`src/rtl/bcd_pkg.sv`:
```
// Shared definitions for the digit-serial packed-BCD adder.
// Latency: n/a (types and constants only).
// Backpressure: n/a.
package bcd_pkg;

    localparam int        BCD_W    = 4;
    localparam logic [3:0] BCD_CORR = 4'd6;

    typedef enum logic [1:0] {
        IDLE = 2'd0,
        RUN  = 2'd1,
        DONE = 2'd2
    } state_t;

endpackage

```
`src/rtl/bcd_serial_adder_digit_add.sv`:
```
// Single-digit decimal correcting adder.
// Latency: combinational, zero cycles.
// Backpressure: none; pure function of its inputs.
//
// Ports:
//   a_d, b_d : one BCD digit of each operand
//   c        : decimal carry-in for this digit
//   digit    : corrected BCD result digit
//   k        : decimal carry-out of this digit
module bcd_digit_add
    import bcd_pkg::*;
(
    input  logic [3:0] a_d,
    input  logic [3:0] b_d,
    input  logic       c,
    output logic [3:0] digit,
    output logic       k
);

    logic [4:0] z;

    always_comb begin
        z = {1'b0, a_d} + {1'b0, b_d} + {4'b0000, c};
        // Decimal overflow: binary carry, or the 4-bit sum is 10..15
        // (bit 3 set together with bit 2 or bit 1).
        k = z[4] | (z[3] & z[2]) | (z[3] & z[1]);
        // Adding 6 skips the six unused codes; bit 4 is the carry already in k.
        digit = k ? (z[3:0] + BCD_CORR) : z[3:0];
    end

endmodule

```
`src/rtl/bcd_serial_adder.sv`:
```
// Digit-serial packed-BCD adder, one decimal digit per clock, LSD first.
// Latency: DIGITS cycles from operand accept to out_valid; issue interval DIGITS+2.
// Backpressure: result held in DONE while out_ready=0; in_ready only in IDLE.
//
// Ports:
//   clk, rst_n          : clock, asynchronous active-low reset
//   in_valid / in_ready : operand handshake (a, b, cin)
//   out_valid/out_ready : result handshake (sum, cout)
//   busy                : high while digits are being computed
//   err                 : sticky out-of-range digit flag, only when the
//                         BCD_DIGIT_CHECK_EN macro is defined
module bcd_serial_adder
    import bcd_pkg::*;
#(
    parameter int DIGITS = 4
) (
    input  logic                  clk,
    input  logic                  rst_n,
    input  logic                  in_valid,
    output logic                  in_ready,
    input  logic [4*DIGITS-1:0]   a,
    input  logic [4*DIGITS-1:0]   b,
    input  logic                  cin,
    output logic                  out_valid,
    input  logic                  out_ready,
    output logic [4*DIGITS-1:0]   sum,
    output logic                  cout,
`ifdef BCD_DIGIT_CHECK_EN
    output logic                  err,
`endif
    output logic                  busy
);

    localparam int W  = BCD_W * DIGITS;
    localparam int CW = $clog2(DIGITS) + 1;

    state_t          state;
    state_t          state_next;
    logic [W-1:0]    a_sh;
    logic [W-1:0]    b_sh;
    logic [W-1:0]    sum_r;
    logic            carry;
    logic [CW-1:0]   cnt;
    logic [3:0]      digit;
    logic            k;
    logic            accept;
    logic            last;

    assign accept = in_valid && (state == IDLE);
    assign last   = (cnt == CW'(DIGITS - 1));

    bcd_digit_add u_digit_add (
        .a_d   (a_sh[3:0]),
        .b_d   (b_sh[3:0]),
        .c     (carry),
        .digit (digit),
        .k     (k)
    );

    always_ff @(posedge clk or negedge rst_n) begin
        if (!rst_n) begin
            state <= IDLE;
        end else begin
            state <= state_next;
        end
    end

    always_comb begin
        state_next = state;
        case (state)
            IDLE:    if (in_valid)  state_next = RUN;
            RUN:     if (last)      state_next = DONE;
            DONE:    if (out_ready) state_next = IDLE;
            default:                state_next = IDLE;
        endcase
    end

    always_ff @(posedge clk or negedge rst_n) begin
        if (!rst_n) begin
            a_sh  <= '0;
            b_sh  <= '0;
            sum_r <= '0;
            carry <= 1'b0;
            cnt   <= '0;
        end else if (accept) begin
            a_sh  <= a;
            b_sh  <= b;
            sum_r <= '0;
            carry <= cin;
            cnt   <= '0;
        end else if (state == RUN) begin
            a_sh  <= a_sh >> BCD_W;
            b_sh  <= b_sh >> BCD_W;
            // New digit enters at the top; after DIGITS shifts digit 0 is at [3:0].
            sum_r <= (sum_r >> BCD_W) | (W'(digit) << (W - BCD_W));
            carry <= k;
            cnt   <= cnt + CW'(1);
        end
    end

`ifdef BCD_DIGIT_CHECK_EN
    always_ff @(posedge clk or negedge rst_n) begin
        if (!rst_n) begin
            err <= 1'b0;
        end else if (accept) begin
            err <= 1'b0;
        end else if (state == RUN && (a_sh[3:0] > 4'd9 || b_sh[3:0] > 4'd9)) begin
            err <= 1'b1;
        end
    end
`endif

    // The carry flop holds the top digit's decimal carry once DONE is reached.
    assign sum       = sum_r;
    assign cout      = carry;
    assign in_ready  = (state == IDLE);
    assign busy      = (state == RUN);
    assign out_valid = (state == DONE);

endmodule

```
`config.mk`:
```
export PLATFORM = asap7
export DESIGN_NAME = bcd_serial_adder
export DESIGN_NICKNAME = d
export VERILOG_FILES = /design/src/rtl/bcd_pkg.sv /design/src/rtl/bcd_serial_adder_digit_add.sv /design/src/rtl/bcd_serial_adder.sv
export SDC_FILE = /design/constraint.sdc
export NUM_CORES = 1
export LEC_CHECK = 0
export BUFFER_PORTS_ARGS = -buffer_cell BUFx2_ASAP7_75t_R
export CORE_ASPECT_RATIO = 1.75
export CORE_MARGIN = 1.2
export CORE_UTILIZATION = 50
export CORNER = WC
export CTS_BUF_LIST = BUFx4_ASAP7_75t_R BUFx8_ASAP7_75t_R
export CTS_CLUSTER_DIAMETER = 8
export DETAILED_ROUTE_END_ITERATION = 7
export PLACE_DENSITY = 0.74
export SYNTH_ARGS = -nofsm -noshare
export SYNTH_HDL_FRONTEND = slang
export SYNTH_SLANG_ARGS = --single-unit
```
`constraint.sdc`:
```
# times in ps, capacitances in fF
create_clock -name clk -period 811 [get_ports clk]
set_clock_uncertainty 15 [all_clocks]
set_input_delay 162.2 -clock clk [delete_from_list [all_inputs] [get_ports clk]]
set_output_delay 162.2 -clock clk [all_outputs]
set_load 2 [all_outputs]
```
# --- After elaboration in Yosys (flattened, before gate mapping) ---
# Index checks and enable logic that the tools add are counted.
totals:
  wordCells: 40
  out_inout_bits: 20
  in_bits: 37
  ff_bits: 54
op_classes:
  reduce_logical: 4
  n_bitwise: 5
  eq_ne: 6
  muxes: 15
  addsub: 4
ops:
  columns: ["op", "n"]
  rows:
  - ["16-bit 2-to-1 mux", 6]
  - ["12-bit by 16-bit OR with 16-bit output", 1]
  - ["2-bit 2-to-1 mux", 3]
  - ["3-bit 2-to-1 mux", 2]
  - ["2-bit case mux with 3 select lines", 1]
  - ["4-bit by 4-bit adder with 5-bit output", 1]
  - ["5-bit by 1-bit adder with 5-bit output", 1]
  - ["4-bit by 3-bit adder with 4-bit output (second input constant)", 1]
  - ["4-bit 2-to-1 mux", 1]
  - ["2-bit by 1-bit inequality test with 1-bit output (second input constant)", 2]
  - ["3-bit by 1-bit adder with 3-bit output (second input constant)", 1]
  - ["3-bit by 2-bit == test with 1-bit output (second input constant)", 1]
  - ["3-bit AND reduction", 1]
  - ["1-bit AND", 2]
  - ["2-bit by 1-bit == test with 1-bit output (second input constant)", 1]
  - ["2-bit == test (second input constant)", 1]
  - ["2-bit zero test", 1]
  - ["1-bit 2-to-1 mux", 2]
  - ["2-bit inequality test (second input constant)", 1]
  - ["1-bit OR", 2]
  - ["2-bit nonzero test", 1]
  - ["1-bit logical AND", 1]

# --- Longest topological paths before layout ---
# Gate-level depths: netlist of run 1.
logic_depth:
  depth_word: 9
  ltp_mapped: 9

# --- Hierarchy ---
# From an unflattened synthesis of run 1, not the netlist that was laid out.
hier_totals:
  cells_unflattened: 263
  hier_area_um2: 38.972
modules_own_cells:
  columns: ["module", "instances", "area_per_inst_um2", "cells_each", "seq_area_each_um2"]
  rows:
  - ["bcd_serial_adder", 1, 36.260, 239, 20.470]
  - ["bcd_digit_add", 1, 2.712, 24, 0.000]

# --- Worst setup path after synthesis of run 1 ---
# OpenSTA, ideal clock, no wires.
synth_timing:
  kind: "register to register"
  start: "register a_sh[0]"
  end: "register sum_r[15], in the netlist sum[15]"
  period_less_slack_ps: 611.9
  arrival_time_ps: 561.0
  path_stages_with_launch: 10
  setup_slack_ps: 199.1
  cell_sequence: "DFFASRHQNx1 -> FAx1 -> INVx1 -> MAJx2 -> MAJx2 -> FAx1 -> INVx1 -> AND4x1 -> OA21x2 -> AO221x1"
synth_via:
  elab_chain_cells: 9
synth_rtl:
  columns: ["element", "line_no", "source"]
  rows:
  - ["start: declaration", "bcd_serial_adder.sv:39", "logic [W-1:0] a_sh;"]
  - ["start signal: assignment", "bcd_serial_adder.sv:92", "a_sh <= a_sh >> BCD_W;"]
  - ["4-bit by 4-bit adder with 5-bit output *", "bcd_serial_adder_digit_add.sv:23", "z = {1'b0, a_d} + {1'b0, b_d} + {4'b0000, c};"]
  - ["5-bit by 1-bit adder with 5-bit output *", "bcd_serial_adder_digit_add.sv:23", null]
  - ["parallel branches: the longest is 3 deep, another holds 4-bit by 3-bit adder with 4-bit output", null, null]
  - ["4-bit 2-to-1 mux *", "bcd_serial_adder_digit_add.sv:28", "digit = k ? (z[3:0] + BCD_CORR) : z[3:0];"]
  - ["12-bit by 16-bit OR with 16-bit output *", "bcd_serial_adder.sv:95", "sum_r <= (sum_r >> BCD_W) | (W'(digit) << (W - BCD_W));"]
  - ["16-bit 2-to-1 mux *", "bcd_serial_adder.sv:91", "end else if (state == RUN) begin"]
  - ["16-bit 2-to-1 mux *", "bcd_serial_adder.sv:85", "end else if (accept) begin"]
  - ["end signal: assignment", "bcd_serial_adder.sv:95", null]
  - ["end: declaration", "bcd_serial_adder.sv:41", "logic [W-1:0] sum_r;"]
# Every way passes the cells marked *. The select of a mux whose other input is x is not followed.
# A chain may end at the register's enable or synchronous reset.

# --- Worst setup path after layout of run 1 ---
# Ends and elaborated chain as after synthesis.

==> flow_metrics.tcl, run 1 <==
set metrics [dict create \
    outcome "finished, final reports clean" \
    cp_max_fo 5 \
    fin_crit_sh 0.799 \
    worst-r2r-cell-count 9 \
    hold_path.class "flip-flop to flip-flop" \
    clk_latency_ps 85 \
    final_cell_area_um2 44.9 \
    finalSetupViolCount 0 \
    cts_made_buffers 5 \
    dpl_cell_area_um2 44.0 \
    synth-seq-area-share 0.540 \
    startpoint "a_sh[0]" \
    yosys_register_bits 54 \
    area_growth_pct 18.3 \
    hpwl_um 543 \
    synth_cell_types 28 \
    die_y_um 13.9 \
    h-tree-depth 2 \
    grt_pass1_vias 2371 \
    ant_nets 0 \
    p_leak_uw 0.352 \
    core_area_um2 74.1 \
    postCtsHoldBufs 0 \
    worstSetupStartpointType "flip-flop" \
    fin_tns_setup_ps 0 \
    slew_headroom 0.137 \
    via_per_inst 6.36 \
    cts_resized 0 \
    synthFlopType "DFFASRHQNx1" \
    num_vias 2625 \
    io_pins 57 \
    grt_first_pass_wirelength_um 1160 \
    start_util 0.512 \
    synth_top_area_frac 0.540 \
    layout_commonest_cell "BUFx2" \
    netlist_area_um2 37.9 \
    syn_avg_cell_area_um2 0.153 \
    r2r_end "sum[15]" \
    drtPass1Iterations 4 \
    first_iter_violations 61 \
    drt-m2-wl_um 222 \
    wire_per_inst_um 1.81 \
    gp_congestion 0.540 \
    r2r_start "a_sh[0]" \
    rsz0062_at_grt "false" \
    hold_viol_final 0 \
    root_buffer "BUFx4" \
    track_usage 0.0734 \
    ir_worst_vdd_mv 2.04 \
    n_antenna_cell 0 \
    regArea_um2 20.5 \
    dr_wl_m4_um 88 \
    layout_common_cells "59 x BUFx2, 54 x DFFASRHQNx1, 54 x TIEHIx1" \
    yosys_warnings 1 \
    die_width_um 8.98 \
    min_period_ps 648 \
    rows 42 \
    multi_input_area_um2 12.4 \
    slowest_stage "FAx1" \
    fin_nets 368 \
    tightest_slew_ps 276 \
    drv_slew 0 \
    cp_num_cells 9 \
    cts_setup_buffers 0 \
    clk_pin_slew_ps 43 \
    fmax_mhz 1540 \
    grt_max_degree 38 \
    r2r_slack_ps 163 \
    path_buf_inv 2 \
    synthTopCellsByArea "DFFASRHQNx1 54%, AO32x1 12%, BUFx2 6.2%" \
    async_flop_share 1.00 \
    fillers 424 \
    drive_gt1_frac 0.246 \
    critPathMaxStageDelay_ps 164 \
    cts_tree "built" \
    critPathCapture "sum[15]" \
    drc_errors 0 \
    cts_sinks 54 \
    crit_family "adder cells" \
    die_area_um2 125 \
    clockBufferDepth 2 \
    crit_type "flip-flop to flip-flop" \
    route.m3.wl_um 395 \
    cap_viol_max_count 0 \
    powerDensity_mw_per_mm2 6730 \
    routed_wl_um 746 \
    io_buffers 56 \
    critPathRequiredTime_ps 852 \
    syn_inst 247 \
    cp.arrival_ps 689 \
    synth_top_area_cell "DFFASRHQNx1" \
    end_kind "flip-flop" \
    overflow 0 \
    finalCoreUtilization 0.605 \
    worstPathCellList "FAx1 > INVx1 > MAJx2 > MAJx2 > FAx1 > INVx1 > AND4x1 > OA21x2 > AO221x1" \
]
-- through the flow --
stage	hold WS, ps	instances	power [µW]	setup WS [ps]
2_1_floorplan	68.7	300	262	199
3_3_place_gp	71.2	405	270	185
3_5_place_dp	71.9	405	272	169
4_1_cts	71.1	413	302	164
5_1_grt	73.8	413	314	139
6_report	71.6	413	302	163
-- where the power goes --
group	internal (µW)	total [µW]	switching, µW
combinational	71.2	160	89.0
clock	12.8	31.6	18.8
sequential	93.9	110	15.7
total	178	302	124
-- cell families (layout without fill, tap and decap cells) --
group | after synthesis | after routing | share of synthesized area
other | 1 | 54 | 0.00115
AO/OA/AOI/OAI | 80 | 80 | 0.241
XOR/XNOR | 2 | 2 | 0.00923
flip-flops | 54 | 54 | 0.540
adder cells (fa/ha/maj) | 5 | 5 | 0.0231
AND/OR/NAND/NOR | 22 | 22 | 0.0546
buffers and inverters | 83 | 112 | 0.131
-- how the worst min path moves through the flow --
| stage | from | to | depth (start not counted) |
|---|---|---|---|
| global route | cnt[2] | cnt[2] | 1 |
| global placement | cnt[2] | cnt[2] | 1 |
| CTS | cnt[2] | cnt[2] | 1 |
| finish | cnt[2] | cnt[2] | 1 |
| floorplan | cnt[2] | cnt[2] | 1 |
| detailed placement | cnt[2] | cnt[2] | 1 |
-- Yosys cell counts (all sizes together), types with 3 or more instances --
cell       instances
OA21               5
BUF               38
NAND2              3
AO221             10
OAI21              4
DFFASRHQN         54
AO21              19
AND3               3
NOR2              12
INV               45
FA                 3
AO32              39
-- metal layers --
layer / GRT usage / part of all wire / up-vias
M7: 0 / 0 / -
M5: 0.0325 / 0.052 / 0
M1: - / - / 944
M3: 0.154 / 0.53 / 214
M4: 0.0242 / 0.12 / 36
M2: 0.147 / 0.30 / 1431
M6: 0 / 0 / 0
-- flip-flops by register name, indices dropped and copies added (netlist names) --
register  flops
a_sh         16
b_sh         16
sum          16
cnt           3
state         2
cout          1
-- layout make-up --
type / instances / area share
Timing Repair Buffer: 59 / 0.0959
Clock inverter: 2 / 0.00325
Sequential cell: 54 / 0.456
Inverter: 45 / 0.0448
Clock buffer: 6 / 0.0153
Tap cell: 84 / 0.0546
Multi-Input combinational cell: 109 / 0.277
Tie cell: 54 / 0.0526
No activity file was read; power rests on OpenSTA's default activity.
==> run 2, diff against run 1 <==
==> constraint.sdc (replaced) <==
# times in ps, capacitances in fF
create_clock -name clk -period 649 [get_ports clk]
set_clock_uncertainty 15 [all_clocks]
set_input_delay 129.8 -clock clk [delete_from_list [all_inputs] [get_ports clk]]
set_output_delay 129.8 -clock clk [all_outputs]
set_load 2 [all_outputs]
==> flow_metrics.tcl, run 2 (same netlist as run 1, synthesis figures left out) <==
set metrics [dict create \
    tightest_slew_ps 241 \
    p_leak_uw 0.355 \
    worstHoldStart "a[14]" \
    cp_max_fo 5 \
    drv_slew 0 \
    grt_max_degree 37 \
    first_iter_violations 91 \
    core_area_um2 74.1 \
    layout_common_cells "61 x BUFx2, 54 x DFFASRHQNx1, 54 x TIEHIx1" \
    hold_path_end "a_sh[14]" \
    cts_resized 0 \
    outcome "finished, final reports clean" \
    fin_nets 372 \
    grt_pass1_vias 2600 \
    clk_latency_ps 87 \
    via_per_inst 6.39 \
    cp.arrival_ps 651 \
    worst-r2r-cell-count 9 \
    fin_tns_setup_ps 0 \
    rsz0062_at_grt "false" \
    p_sw_uw 157 \
    die_y_um 13.9 \
    drive_gt1_frac 0.253 \
    track_usage 0.0793 \
    seq_power_share 0.363 \
    cts_tree "built" \
    internal-power_uw 221 \
    fmax_mhz 1640 \
    cts_made_buffers 5 \
    min_path_cells 2 \
    hold_path.class "primary input to flip-flop" \
    n_antenna_cell 0 \
    r2r_slack_ps 40 \
    io_pins 57 \
    root_buffer "BUFx4" \
    fin_crit_sh 0.939 \
    cap_viol_max_count 0 \
    worstSetupStartpointType "flip-flop" \
    postCtsHoldBufs 0 \
    min_period_ps 609 \
    num_vias 2658 \
    die_width_um 8.98 \
    end_kind "flip-flop" \
    fin_ws_ps 39.8 \
    overflow 0 \
    clk_pin_slew_ps 46 \
    p_sw_frac 0.415 \
    powerDensity_mw_per_mm2 8420 \
    crit_type "flip-flop to flip-flop" \
    cts_sinks 54 \
    finalSetupViolCount 0 \
    area_growth_pct 18.8 \
    ant_nets 0 \
    hold_viol_final 0 \
    hpwl_um 585 \
    drc_errors 0 \
    gp_congestion 0.533 \
    slew_headroom 0.246 \
    clockBufferDepth 2 \
    r2r_end "sum[14]" \
    r2r_start "a_sh[0]" \
    drtPass1Iterations 4 \
    layout_commonest_cell "BUFx2" \
    rows 42 \
    h-tree-depth 2 \
    pre_cts_ws_ps 47.3 \
    wire_per_inst_um 1.91 \
    start_util 0.512 \
    cts_setup_buffers 0 \
    io_buffers 56 \
    die_area_um2 125 \
    routed_wl_um 793 \
    critPathRequiredTime_ps 690 \
    clkPwrFrac 0.095 \
    grt_first_pass_wirelength_um 1250 \
    ir_worst_vdd_mv 2.64 \
    combPwrFrac 0.541 \
]
==> run 2: cell count changes in the layout (fill, tap and decap cells not counted) <==
cell   change
BUFx3      +2
BUFx2      +2
INVx2      -1
INVx4      +1
BUFx8      -1
==> run 2: worst max-delay path by stage <==
stage / to / slack [ps] / from
global placement: sum[14] / 59 / a_sh[0]
CTS: sum[14] / 42 / a_sh[0]
global route: sum[14] / 22 / a_sh[0]
finish: sum[14] / 40 / a_sh[0]
detailed placement: sum[14] / 47 / a_sh[0]
floorplan: sum[15] / 37 / a_sh[0]
==> run 2: layer usage <==
metal  GRT usage  routed length (µm)  up-vias
M1             -                   -      952
M2         0.151                 226     1474
M3         0.178                 440      200
M4        0.0259                  92       32
M5        0.0282                  33        0
M6             0                   0        0
M7             0                   0        -
==> run 2: critical path, cell delays in order (launching register included) <==
cell,delay (ps)
DFFASRHQNx1,117
FAx1,47
INVx1,36
MAJx2,50
MAJx2,45
FAx1,126
BUFx2,53
NOR2x1,18
OA211x2,42
AO221x1,32
==> run 2: area by class of cell <==
| type | count | area (µm²) |
|---|---|---|
| Fill cell | 409 | 29.1 |
| Sequential cell | 54 | 20.5 |
| Multi-Input combinational cell | 109 | 12.4 |
| Timing Repair Buffer | 63 | 4.62 |
| Tap cell | 84 | 2.45 |
| Tie cell | 54 | 2.36 |
| Inverter | 45 | 2.01 |
| Clock buffer | 5 | 0.510 |
| Clock inverter | 2 | 0.175 |
==> run 2: metrics by stage <==
| step | hold WS, ps | cells | utilization | area (µm²) | power [µW] |
|---|---|---|---|---|---|
| 6_report | 55.1 | 416 | 0.608 | 45.0 | 379 |
| 5_1_grt | 49.7 | 416 | 0.608 | 45.0 | 395 |
| 4_1_cts | 54.1 | 416 | 0.608 | 45.0 | 380 |
| 3_5_place_dp | 71.7 | 409 | 0.599 | 44.4 | 345 |
| 3_3_place_gp | 71.3 | 409 | 0.599 | 44.4 | 341 |
| 2_1_floorplan | 68.7 | 300 | - | 40.2 | 327 |
==> run 2: power groups by stage <==
stage / sequential, µW / clock (µW) / combinational (µW)
2_1_floorplan: 136 / 0 / 190
3_3_place_gp: 139 / 0 / 201
3_5_place_dp: 140 / 0 / 205
4_1_cts: 138 / 36.4 / 205
5_1_grt: 140 / 38.9 / 216
6_report: 138 / 36.2 / 205
==> run 3, diff against run 2 <==
--- a/config.mk
+++ b/config.mk
@@ -8,12 +8,13 @@
 export BUFFER_PORTS_ARGS = -buffer_cell BUFx2_ASAP7_75t_R
 export CORE_ASPECT_RATIO = 1.75
 export CORE_MARGIN = 1.2
-export CORE_UTILIZATION = 50
+export CORE_UTILIZATION = 35
 export CORNER = WC
 export CTS_BUF_LIST = BUFx4_ASAP7_75t_R BUFx8_ASAP7_75t_R
 export CTS_CLUSTER_DIAMETER = 8
 export DETAILED_ROUTE_END_ITERATION = 7
-export PLACE_DENSITY = 0.74
 export SYNTH_ARGS = -nofsm -noshare
 export SYNTH_HDL_FRONTEND = slang
+export SYNTH_HIERARCHICAL = 1
+export SYNTH_MINIMUM_KEEP_SIZE = 0
 export SYNTH_SLANG_ARGS = --single-unit
==> flow_metrics.tcl, run 3 <==
set metrics [dict create \
    die_width_um 10.4 \
    fillers 596 \
    slew_headroom 0.0578 \
    clockBufferDepth 2 \
    synth_common_cells "56 x INVx1, 54 x DFFASRHQNx1, 49 x AO32x1" \
    area_growth_pct 18.3 \
    synth_cell_types 29 \
    multi_input_area_um2 12.6 \
    hold_path.class "primary input to async pin" \
    track_usage 0.0589 \
    drive_gt1_frac 0.289 \
    clk_latency_ps 85 \
    start_util 0.359 \
    clk_pin_slew_ps 44 \
    fin_nets 381 \
    tightest_slew_ps 302 \
    finalSetupViolCount 0 \
    final_cell_area_um2 46.1 \
    outcome "finished, final reports clean" \
    grt_first_pass_wirelength_um 1280 \
    powerDensity_mw_per_mm2 8050 \
    fin_crit_sh 0.961 \
    finalCoreUtilization 0.425 \
    route.m3.wl_um 410 \
    synthTopCellsByArea "DFFASRHQNx1 53%, AO32x1 15%, BUFx2 6.5%" \
    dp_cells 436 \
    crit_type "flip-flop to flip-flop" \
    netlist_area_um2 39.0 \
    async_flop_share 1.00 \
    core_area_um2 109 \
    worstPathCellList "INVx1 > FAx1 > INVx1 > FAx1 > AND2x2 > AO221x2 > AO32x1" \
    io_pins 57 \
    dr_wl_m4_um 52 \
    cts_resized 0 \
    synth_top_area_cell "DFFASRHQNx1" \
    root_buffer "BUFx4" \
    slowest_stage "FAx1" \
    critPathCapture "sum[13]" \
    die_area_um2 170 \
    overflow 0 \
    layout_common_cells "58 x BUFx2, 56 x INVx1, 54 x DFFASRHQNx1, 54 x TIEHIx1, 49 x AO32x1" \
    synth_top_area_frac 0.525 \
    finalNonFillerCells 444 \
    rows 51 \
    drv_slew 0 \
    syn_inst 263 \
    synth-seq-area-share 0.525 \
    r2r_slack_ps 25 \
    rsz0062_at_grt "false" \
    cp.arrival_ps 689 \
    routed_wl_um 786 \
    startpoint "cout" \
    grt_max_degree 40 \
    ir_worst_vdd_mv 2.14 \
    cap_viol_max_count 0 \
    fin_tns_setup_ps 0 \
    min_period_ps 624 \
    first_iter_violations 82 \
    cp_max_fo 7 \
    cts_sinks 54 \
    layout_commonest_cell "BUFx2" \
    yosysMostFrequentCell "INVx1" \
    drt-m2-wl_um 287 \
    fmax_mhz 1600 \
    dpl_cell_area_um2 45.4 \
    hpwl_um 551 \
    regArea_um2 20.5 \
    hold_viol_final 0 \
    grt_pass1_vias 2617 \
    n_antenna_cell 0 \
    drtPass1Iterations 2 \
    cts_made_buffers 5 \
    h-tree-depth 2 \
    worst-r2r-cell-count 7 \
    wire_per_inst_um 1.77 \
    synthFlopType "DFFASRHQNx1" \
    io_buffers 56 \
    num_vias 2640 \
    ant_nets 0 \
    r2r_end "sum[13]" \
    drc_errors 0 \
    yosys_warnings 33 \
    cts_tree "built" \
    syn_avg_cell_area_um2 0.148 \
    critPathRequiredTime_ps 714 \
    via_per_inst 5.95 \
    worstSetupStartpointType "flip-flop" \
    critPathMaxStageDelay_ps 234 \
    r2r_start "cout" \
    cts_setup_buffers 0 \
    p_leak_uw 0.369 \
    postCtsHoldBufs 0 \
    gp_congestion 0.498 \
    yosys_register_bits 54 \
    end_kind "flip-flop" \
    die_y_um 16.4 \
]
## run 3: cell types whose count changed in the layout (fill, tap and decap cells not counted), sizes merged, moves of 2 or more
cell	delta
AO32	+10
AND2	+2
BUF	-3
INV	+13
NOR2	-10
AO221	-9
AO21	+10
OA21	-4
OAI21	-2
## run 3: layer usage
layer | track usage | vias up | part of all wire
M7 | 0 | - | 0
M6 | 0 | 0 | 0
M5 | 0.0243 | 0 | 0.046
M4 | 0.0187 | 28 | 0.066
M3 | 0.125 | 131 | 0.52
M2 | 0.119 | 1502 | 0.37
M1 | - | 979 | -
## run 3: layout make-up
cell class                      count  share of cell area
Sequential cell                    54               0.444
Clock buffer                        5              0.0111
Clock inverter                      3             0.00411
Timing Repair Buffer               60              0.0968
Tie cell                           54              0.0512
Inverter                           57              0.0544
Tap cell                          102              0.0645
Multi-Input combinational cell    109               0.274
## run 3: worst min-delay path by stage
stage                      start        to  slack, ps  cells past startpoint
final                      rst_n  state[1]         52                      1
after global placement    cnt[2]    cnt[2]         72                      1
after detailed placement  cnt[2]    cnt[2]         74                      1
after floorplan           cnt[2]    cnt[2]         69                      1
after CTS                  rst_n    sum[4]         52                      1
after global routing       a[14]  a_sh[14]         50                      2
## run 3: logic make-up after synthesis
| logic type | share of synthesized area |
|---|---|
| buf+inv | 0.150 |
| compound gates | 0.254 |
| flops | 0.525 |
| simple gates | 0.0382 |
| fa+ha+maj | 0.0224 |
| xor+xnor | 0.00898 |
| other cells | 0.00112 |
## run 3: worst max-delay path: cells and delay by family, from the launching register on
family / cells / cell delay [ps]
DFF: 1 / 94
adders and majority gates: 2 / 267
AOI/OAI and AO/OA: 2 / 100
buffers and inverters: 2 / 68
and+or+nand+nor: 1 / 73
## run 3: power by group
group	total [µW]	internal (µW)	switching (µW)
logic	208	98.0	110
clock network	35.9	12.1	23.7
registers	127	113	13.3
## run 3: stage by stage
stage	hold WS [ps]	total power, µW	setup WS [ps]
after global routing	49.8	389	0.928
final	52.2	371	25.3
after CTS	52.0	374	24.6
after detailed placement	73.8	338	30.1
after global placement	71.9	336	44.9
after floorplan	68.7	329	62.6
